==> src/rtl/EE_pkg.sv <==
// -----------------------------------------------------------------------------
// EE_pkg
// Shared definitions for the CDR loop blocks that meet on the loop-filter node.
//   EEnet      : Thevenin source description of a node driver. V is the source
//                voltage, R the source resistance, C a spare capacitance term.
//                Each field holds an IEEE-754 double bit pattern, so the value
//                crosses ports as plain bits ($realtobits / $bitstoreal).
//   EE_HIZ     : an undriven node (0 V behind 1 TOhm).
//   pd_state_t : pulse FSM state of dms_bbpd_cp, exported so benches can use it.
// -----------------------------------------------------------------------------
package EE_pkg;

   typedef struct packed {
      logic [63:0] V;
      logic [63:0] R;
      logic [63:0] C;
   } EEnet;

   localparam EEnet EE_HIZ = '{
      V: $realtobits(0.0),
      R: $realtobits(1e12),
      C: $realtobits(0.0)
   };

   typedef enum logic [1:0] {
      IDLE     = 2'd0,
      PULSE_UP = 2'd1,
      PULSE_DN = 2'd2
   } pd_state_t;

endpackage

==> src/rtl/dms_cp_drv.sv <==
// -----------------------------------------------------------------------------
// dms_cp_drv
// Charge-pump output stage: turns the pulse FSM state into the Thevenin source
// seen by the loop-filter node.
//   state : pulse FSM state (IDLE / PULSE_UP / PULSE_DN)
//   P     : EEnet drive onto the loop-filter node
// -----------------------------------------------------------------------------
module dms_cp_drv
   import EE_pkg::*;
#(
   parameter real V_CP = 1.2,
   parameter real R_CP = 10e3
) (
   input  pd_state_t state,
   output EEnet      P
);

   localparam EEnet EE_UP = '{V: $realtobits(V_CP), R: $realtobits(R_CP), C: $realtobits(0.0)};
   localparam EEnet EE_DN = '{V: $realtobits(0.0),  R: $realtobits(R_CP), C: $realtobits(0.0)};

   always_comb begin
      // NOTE: default assigned first so every path drives P and no latch is inferred.
      P = EE_HIZ;
      case (state)
         PULSE_UP: P = EE_UP;
         PULSE_DN: P = EE_DN;
         default:  P = EE_HIZ;
      endcase
   end

endmodule

==> src/rtl/dms_bbpd_cp.sv <==
// -----------------------------------------------------------------------------
// dms_bbpd_cp
// Alexander bang-bang phase detector with windowed decision accumulation and a
// fixed-width charge-pump pulse generator feeding the loop-filter node.
//   clk    : recovered clock; data sampled on posedge, edge sample on negedge
//   rst_n  : asynchronous active-low reset
//   din    : serial data
//   en     : loop enable; low clears accumulation, lock and any active pulse
//   P      : Thevenin drive onto the loop-filter node (shared with dms_lpf)
//   up/dn  : charge-pump pulse active (never both)
//   locked : LOCK_WIN consecutive pulse-free windows seen
//   acc    : accumulator value (debug); shows the final window sum for the
//            cycle right after a window closes
// -----------------------------------------------------------------------------
module dms_bbpd_cp
   import EE_pkg::*;
#(
   parameter int  WIN      = 16,
   parameter int  THRESH   = 4,
   parameter int  PW       = 4,
   parameter int  LOCK_WIN = 8,
   parameter real V_CP     = 1.2,
   parameter real R_CP     = 10e3
) (
   input  logic                          clk,
   input  logic                          rst_n,
   input  logic                          din,
   input  logic                          en,
   output EEnet                          P,
   output logic                          up,
   output logic                          dn,
   output logic                          locked,
   output logic signed [$clog2(WIN)+1:0] acc
);

   localparam int ACC_W = $clog2(WIN) + 2;
   localparam int WC_W  = $clog2(WIN);
   localparam int LC_W  = $clog2(LOCK_WIN + 1);
   localparam int PC_W  = $clog2(PW + 1);

   localparam logic signed [ACC_W-1:0] ZERO    = '0;
   localparam logic signed [ACC_W-1:0] ONE     = ACC_W'(1);
   localparam logic signed [ACC_W-1:0] M_ONE   = -ONE;
   localparam logic signed [ACC_W-1:0] THR_POS = ACC_W'(THRESH);
   localparam logic signed [ACC_W-1:0] THR_NEG = -THR_POS;

   if (WIN < 2) begin : g_bad_win
      $fatal(1, "dms_bbpd_cp: WIN must be at least 2");
   end
   if (PW < 1 || PW >= WIN) begin : g_bad_pw
      $fatal(1, "dms_bbpd_cp: PW must satisfy 1 <= PW < WIN");
   end

   // ---------------- samplers (run regardless of en) ----------------
   logic d_q;        // d[n-1] while din presents d[n] at the posedge
   logic e_q;        // edge sample taken on the negedge between d[n-1] and d[n]
   logic have_prev;  // a previous data sample is held

   always_ff @(posedge clk or negedge rst_n) begin
      // NOTE: sequential state uses non-blocking assignments so every register
      // sees pre-edge values regardless of statement or process order.
      if (!rst_n) begin
         d_q       <= 1'b0;
         have_prev <= 1'b0;
      end else begin
         d_q       <= din;
         have_prev <= 1'b1;
      end
   end

   always_ff @(negedge clk or negedge rst_n) begin
      if (!rst_n) e_q <= 1'b0;
      else        e_q <= din;
   end

   // Decision: edge sample matching the new bit means the clock is late (+1),
   // matching the old bit means early (-1).
   logic signed [ACC_W-1:0] dec;
   always_comb begin
      dec = ZERO;
      if (have_prev && (din != d_q)) dec = (e_q == din) ? ONE : M_ONE;
   end

   // ---------------- window accumulation ----------------
   logic signed [ACC_W-1:0] acc_q, base, sum;
   logic                    restart_q;  // previous cycle closed a window
   logic [WC_W-1:0]         win_cnt;
   logic [LC_W-1:0]         lock_cnt;
   logic                    wrap, fire_up, fire_dn;

   // acc_q keeps the closed window's sum for one cycle; the next window
   // starts from zero instead of building on it.
   assign base    = restart_q ? ZERO : acc_q;
   assign sum     = base + dec;
   assign wrap    = en && (win_cnt == WC_W'(WIN - 1));
   assign fire_up = wrap && (sum >= THR_POS);
   assign fire_dn = wrap && (sum <= THR_NEG);

   always_ff @(posedge clk or negedge rst_n) begin
      if (!rst_n) begin
         acc_q     <= ZERO;
         restart_q <= 1'b0;
         win_cnt   <= '0;
         lock_cnt  <= '0;
      end else if (!en) begin
         acc_q     <= ZERO;
         restart_q <= 1'b0;
         win_cnt   <= '0;
         lock_cnt  <= '0;
      end else begin
         acc_q     <= sum;
         restart_q <= wrap;
         if (wrap) begin
            win_cnt <= '0;
            if (fire_up || fire_dn)                  lock_cnt <= '0;
            else if (lock_cnt != LC_W'(LOCK_WIN))    lock_cnt <= lock_cnt + 1'b1;
         end else begin
            win_cnt <= win_cnt + 1'b1;
         end
      end
   end

   // ---------------- pulse FSM ----------------
   pd_state_t       state_q, state_d;
   logic [PC_W-1:0] pw_cnt;
   logic            pw_done;

   assign pw_done = (pw_cnt == PC_W'(PW - 1));

   always_comb begin
      state_d = state_q;
      case (state_q)
         IDLE: begin
            if (fire_up)      state_d = PULSE_UP;
            else if (fire_dn) state_d = PULSE_DN;
         end
         PULSE_UP, PULSE_DN: if (pw_done) state_d = IDLE;
         default:            state_d = IDLE;
      endcase
      if (!en) state_d = IDLE;
   end

   always_ff @(posedge clk or negedge rst_n) begin
      if (!rst_n) begin
         state_q <= IDLE;
         pw_cnt  <= '0;
      end else begin
         state_q <= state_d;
         // Count only while staying in the same pulse state; entry restarts at 0.
         if (state_q != IDLE && state_d == state_q) pw_cnt <= pw_cnt + 1'b1;
         else                                       pw_cnt <= '0;
      end
   end

   assign up     = (state_q == PULSE_UP);
   assign dn     = (state_q == PULSE_DN);
   assign locked = (lock_cnt == LC_W'(LOCK_WIN));
   assign acc    = acc_q;

   dms_cp_drv #(
      .V_CP (V_CP),
      .R_CP (R_CP)
   ) u_drv (
      .state (state_q),
      .P     (P)
   );

endmodule

==> config.mk <==
export PLATFORM = ihp-sg13g2
export DESIGN_NAME = dms_bbpd_cp
export DESIGN_NICKNAME = d
export VERILOG_FILES = /design/src/rtl/EE_pkg.sv /design/src/rtl/dms_cp_drv.sv /design/src/rtl/dms_bbpd_cp.sv
export SDC_FILE = /design/constraint.sdc
export NUM_CORES = 1
export LEC_CHECK = 0
export ABC_AREA = 1
export BUFFER_PORTS_ARGS = -buffer_cell sg13g2_buf_4
export CORE_MARGIN = 22
export CORE_UTILIZATION = 39
export CTS_CLUSTER_DIAMETER = 50
export DETAILED_ROUTE_END_ITERATION = 6
export PLACE_DENSITY_LB_ADDON = 0.08
export REMOVE_ABC_BUFFERS = 1
export SLEW_MARGIN = 25
export SYNTH_ARGS = -nofsm -noshare
export SYNTH_HDL_FRONTEND = slang
export SYNTH_HIERARCHICAL = 1
export SYNTH_SLANG_ARGS = --single-unit
==> constraint.sdc <==
create_clock -name clk -period 2 [get_ports clk]
set_input_delay 0.1 -clock clk [delete_from_list [all_inputs] [get_ports clk]]
set_output_delay 0.1 -clock clk [all_outputs]
set_load 0.02 [all_outputs]
==> run metrics, run 1 <==
status=complete, but fails checks; violated checks=negative setup slack; DRC viols=0; Critical path buffers and inverters=2; Nets=approximately 410; num ports=205; GP Congestion=roughly 0.54; gr usage total=around 6.2%; slew margin rel.=88.08%; TritonCTS clock tree=done; CP max-delay cell=dfrbpq_1; power density over the cells=248.6 nW/um^2; sequential cell area fraction in the yosys report=about 30%; dominant synthesized flop cell=dfrbpq_1; Power, Total=1.159 mW; Setup Skew=0.008717 ns; # diodes=0; setup ws final=-0.5788 ns; mean area per synthesized cell=10.69 sq um; Final setup viols=13; post-synth top area share=a little over a third; vias in the first global route=1545; port bufs=between 60 and 70; synth top area cells=buf_1 36%, dfrbpq_1 30%, nand2_1 6.0%; worst-path cell chain=xor2_1 > nand2_2 > buf_2 > nand2_2 > nand2_2 > nand3_1 > buf_1 > nand3_1 > nand2_2 > nand2_2 > nor2_1 > nor2b_1 > nand2_2 > nor2b_2 > nand4_1 > nand2_1; CP dominant cell by count=nand2_2; largest net degree at the start of global routing=9; clk sink count=23; Core Region=around 9000 sq um; root buffer cell=buf_4; RSZ-0062 raised after global routing=true; antenna violations before repair=0; first-pass iteration count of the detailed router=4; Metal2 Wirelength=6531 um; VDD IR max=around 3200 uV; Worst EP required=~2.1 ns; Ys Warns=4; final hold vios=0; Routed Antenna Nets=0; slowest stage delay, CP=0.17 ns; xor/xnor share of the synthesized area=~6.2%; kind of critical path=flop to flop; Metal3 wire length=about 3200 um; vias per inst=3.731; top routing layer used=Metal4; worst skew pair latency=about 0.20 ns; clock-pin slew of the registers on the worst-case setup and hold paths=0.05 ns; MaxCap Viol Count=0; Bufs on Longest Clock Path=2; area of the multi-input gates=1183 sq um; static leakage=311.4 nW; Die X=142.3 um; DIE AREA=20260 sq um; largest family of logic cells by synthesized area=buffers and inverters; Final Max Slew Viols=0; Num CTS Buffers=5; CP top delay family=simple AND/OR/NAND/NOR gates; Simple-Gate Fraction of Synth Area=22.56%; share of layout cells above drive strength 1=25.19%; number of DRC markers in iteration 0=48; worst slew pin tran=~0.3 ns; Hold Path Class=primary input to flop; Cells after Synth=353; max-fanout violation count=0; Crit path arrival time=~2.7 ns; synthesized area=3772 sq um; cell accounting for the most synthesized area=buf_1; Core Util, Final=50.37%; CP max FO=4; CTS H-tree depth=2; Total Wirelength=9868 um; worst slack at placement=-0.5578 ns; number of distinct library cells after synthesis=23; via count=1496; Die Ht=approximately 140 um; post-synthesis compound-gate area fraction=1.924%; placed wire-length estimate=approximately 9000 um; global-route wire length before repair=about 13000 um; FF/Latch Area=1127 sq um; synthesized flop and latch total=23; crit end category=flop; drt wl/cell=24.61 um; Overflow after GRT=0; area grow syn2layout=23.57%; tap cells=0; # rows=25; routed wl Metal4=95 um; Starting Density=40.76%; Setup crit start kind=flop; FILL cells=560; multiplexer share of the synthesized area=0%
power by group:
part	switching (mW)	internal, mW
clock	0.107	0.101
sequential	0.0126	0.653
combinational	0.208	0.0762
path summary, 6_finish.rpt:
path	from	endpoint	slack, ns	cells after the start
worst min register to register	win_cnt[0]	win_cnt[0]	0.27	1
worst max-delay path	e_q	lock_cnt[3]	-0.58	16
max in group asynchronous	rst_n	e_q	0.88	1
worst max register to register	e_q	lock_cnt[3]	-0.58	16
worst min-delay path	en	acc[0]	0.09	2
min in group asynchronous	rst_n	lock_cnt[3]	0.10	1
stage by stage:
| stage | setup TNS [ns] | cell area (sq um) | hold slack [ns] | std cells |
|---|---|---|---|---|
| global placement | -5.033 | 4492 | 0.2161 | 388 |
| global route | -7.518 | 4661 | 0.08916 | 401 |
| floorplan | -96.61 | 3409 | 0.1322 | 303 |
| detailed placement | -5.248 | 4492 | 0.2160 | 388 |
| CTS | -5.244 | 4641 | 0.09047 | 401 |
| finish | -5.614 | 4661 | 0.09389 | 401 |
registers in the layout, indices dropped and copies added, names as in the netlist:
signal and flops:
d_q 1, state_q 2, lock_cnt 4, acc 6
e_q 1, pw_cnt 3, restart_q 1, win_cnt 4
have_prev 1
final cells by class:
type	instances	area share, %
repair buffers	91	24.45
clock buffers	6	1.713
clock inverters	2	0.2336
multi-input cells	121	25.38
tie cells	142	22.11
flip-flops and latches	23	24.17
inverters	16	1.946
synth_stat cells (2+ instances only):
cell	instances
a21oi_1	5
and2_1	2
buf_1	189
dfrbpq_1	23
inv_1	15
inv_2	2
nand2_1	31
nand2_2	12
nand3_1	11
nand4_1	5
nor2_1	14
nor2_2	5
nor2b_1	8
nor2b_2	2
nor3_1	4
o21ai_1	3
tiehi	2
xnor2_1	10
xor2_1	6
per-layer routing:
| layer | global-route usage, % | up-vias |
|---|---|---|
| Metal4 | 0 | 0 |
| Metal1 | - | 866 |
| Metal2 | 18.59 | 620 |
| Metal5 | 0 | - |
| Metal3 | 7.563 | 10 |
kinds of logic (layout without fill, tap and decap cells):
family	after synthesis	after routing
simple gates	97	97
other cells	3	142
buf+inv	206	115
flops	23	23
compound gates	8	8
xor+xnor	16	16
cell usage in the layout (no fill, tap or decap):
master	n
nor3_1	4
nand4_1	5
nand3_1	11
nor2b_1	8
nand2_2	18
xor2_1	6
nand2b_2	1
dfrbpq_1	23
a21oi_2	1
buf_2	3
buf_1	24
inv_1	16
nor2b_2	2
tielo	137
and2_1	2
nand2_1	25
nor2_2	5
buf_4	69
xnor2_1	10
nor2_1	14
dlygate4sd3_1	1
nand2b_1	1
a21oi_1	4
o21ai_1	3
or2_1	1
tiehi	5
inv_2	2
what timing repair did:
item | in CTS | in global routing
pin swaps | 7 | 4
hold endpoints to repair | 1 | 0
hold buffers | 1 | 0
setup endpoints to repair | 13 | 14
gates resized for setup | 3 | 6
setup buffers | 5 | 2
(Power assumes the default switching activity.)
==> run 2, diff against run 1 <==
==> constraint.sdc (replaced) <==
create_clock -name clk -period 2 [get_ports clk]
set_input_delay 0.4 -clock clk [delete_from_list [all_inputs] [get_ports clk]]
set_output_delay 0.4 -clock clk [all_outputs]
set_load 0.02 [all_outputs]
==> run 2 against run 1 <==
The flow still finishes with violations (negative setup slack). Sequential share of layout area shrank 0.20 points. Worst hold slack gained 0.18 ns. Setup slack gained 0.056 ns. Die area is the same. Sequential power is essentially flat. Cell count grew 1.2%. Via count shrank 1.3%. Sequential cell count is the same. Clock skew is essentially flat. Critical path depth shrank 1. Wire length is essentially flat. Count of clock-buffer cells in the layout is the same. Critical endpoint is now lock_cnt[0]. Largest cell class unchanged. Highest routed layer unchanged.
==> run metrics, run 2 (synthesized netlist as in run 1, its figures left out) <==
placed wire-length estimate=8877 um (+0.54%); Hold Path End=win_cnt[0]; first-pass iteration count of the detailed router=4 (unchanged); root buffer cell=buf_4; Area after DPL=4521 sq um (+0.65%); Hold Path Class=flop to flop; gr usage total=6.366% (+0.19 points); Int Pwr=0.8331 mW (+0.31%); TritonCTS clock tree=done; Setup crit start kind=flop; CTS H-tree depth=2 (unchanged); final hold vios=0 (unchanged); GP Congestion=0.5397 (about the same); max reg flops=6 (unchanged); worst slew pin tran=0.2632 ns (-0.03559 ns); clock power share=18.0% (about the same); area grow syn2layout=24.58%; violated checks=negative setup slack; Nets=410 (+1.2%); worst skew pair latency=0.20 ns (about the same); flop2flop setup slack=-0.52 ns (+0.06 ns); status=complete, but fails checks; Bufs on Longest Clock Path=2 (unchanged); # rows=25 (unchanged); MaxCap Viol Count=0 (unchanged); most frequent cells in the layout=137 x tielo, 69 x buf_4, 30 x buf_1; Final Cell Area=4699 sq um (+0.82%); Final Max Slew Viols=0 (unchanged); setup ws final=-0.5230 ns (+0.05579 ns); share of layout cells above drive strength 1=25.62% (+0.43 points); commonest non-fill, non-tap cell in the layout=tielo; VDD IR max=2353 uV (-27%); Crit path arrival time=2.60 ns (-0.06 ns); Die X=142.3 um (unchanged); Core Region=9253 sq um (unchanged); global-route wire length before repair=13400 um (+3.9%); power density over the cells=247.0 nW/um^2 (-0.64%); combinational power share=24.6% (about the same); worst hold slack=0.2724 ns (+0.1785 ns); static leakage=305.6 nW (-1.9%); clock-pin slew of the registers on the worst-case setup and hold paths=0.04 ns (about the same); Die Ht=142.3 um (unchanged); port bufs=63 (unchanged); sw power=0.3275 mW (-0.16%); Flop pwr share=57.4% (about the same); Hold Path Stages=1 (-1); Num CTS Buffers=5 (unchanged); depth of the most critical reg-to-reg path=15 (-1); antenna violations before repair=0 (unchanged); Net Sw Frac=28.21% (-0.095 points); via count=1476 (-1.3%); Reg-to-Reg End=lock_cnt[0]; crit end category=flop; num ports=205 (unchanged); tap cells=0 (unchanged); Overflow after GRT=0 (unchanged); Final setup viols=14 (+1); DIE AREA=20260 sq um (unchanged); vias per inst=3.635 (-2.6%); drt wl/cell=24.32 um (-1.2%); Hold-fix buffers, CTS=0 (-1); # diodes=0 (unchanged); critical path startpoint=e_q; number of DRC markers in iteration 0=49 (+2.1%); Total Wirelength=9874 um (about the same); kind of critical path=flop to flop; vias in the first global route=1595 (+3.2%); largest net degree at the start of global routing=9 (unchanged); CP max FO=4 (unchanged); DRC viols=0 (unchanged); Power, Total=1.161 mW (+0.18%); max-fanout violation count=0 (unchanged); Worst EP required=2.08 ns (about the same); RSZ-0062 raised after global routing=true; FF-to-FF Start=e_q; Setup Skew=0.009141 ns (+0.0004243 ns); clk sink count=23 (unchanged); worst hold start=win_cnt[0]; Starting Density=40.76% (unchanged); Routed Antenna Nets=0 (unchanged); slew margin rel.=89.50% (+1.4 points)
run 2: layer usage:
metal / track usage [%] / vias up / wire length [um]
Metal1: - / 871 / -
Metal2: 19.32 / 598 / 6615
Metal3: 7.669 / 7 / 3211
Metal4: 0 / 0 / 47
Metal5: 0 / - / 0
run 2: worst max path at each step:
| stage | depth (start not counted) | to | slack, ns |
|---|---|---|---|
| 3_3_place_gp | 14 | lock_cnt[0] | -0.50 |
| 4_1_cts | 17 | pw_cnt[0] | -0.51 |
| 2_1_floorplan | 1 | P[128] | -2.88 |
| 5_1_grt | 14 | lock_cnt[0] | -0.72 |
| 3_5_place_dp | 17 | pw_cnt[1] | -0.51 |
| 6_report | 15 | lock_cnt[0] | -0.52 |
run 2: what timing repair did:
action / CTS / global route
resized for setup: 3 / 9
setup endpoints to repair: 13 / 14
setup buffers: 5 / 4
hold endpoints to repair: 0 / 0
pin swaps: 4 / 11
run 2: critical path, stage by stage (launching register included):
cell      delay (ns)
dfrbpq_1        0.17
xor2_1          0.13
buf_1           0.09
nand3_1         0.09
nand2_2         0.06
nand3_1         0.14
buf_1           0.11
nand3_1         0.06
nand3_1         0.08
nor2_1          0.08
nor2b_2         0.05
nand2_1         0.04
nand2_2         0.05
nor2b_2         0.09
nand4_1         0.11
nand2_1         0.05
run 2: final cells by class:
class | count | area, sq um
flip-flops and latches | 23 | 1127
clock inverters | 2 | 10.89
repair buffers | 96 | 1167
inverters | 16 | 92.53
fillers | 568 | 4554
clock buffers | 6 | 79.83
multi-input cells | 121 | 1192
tie cells | 142 | 1031
run 2: stage by stage:
stage	setup slack, ns	TNS (ns)	std cells	utilization [%]
floorplan	-2.877	-108.65	303	-
global placement	-0.5009	-4.755	392	48.86
detailed placement	-0.5128	-4.849	392	48.86
CTS	-0.5060	-5.039	404	50.31
global route	-0.7238	-7.468	406	50.78
finish	-0.5230	-5.149	406	50.78
run 2: power groups by stage:
| stage | registers [mW] | clock network (mW) | logic [mW] |
|---|---|---|---|
| floorplan | 0.679 | 0.00373 | 0.186 |
| CTS | 0.667 | 0.218 | 0.266 |
| global placement | 0.674 | 0.00373 | 0.256 |
| finish | 0.666 | 0.208 | 0.286 |
| global route | 0.668 | 0.237 | 0.316 |
| detailed placement | 0.674 | 0.00373 | 0.255 |
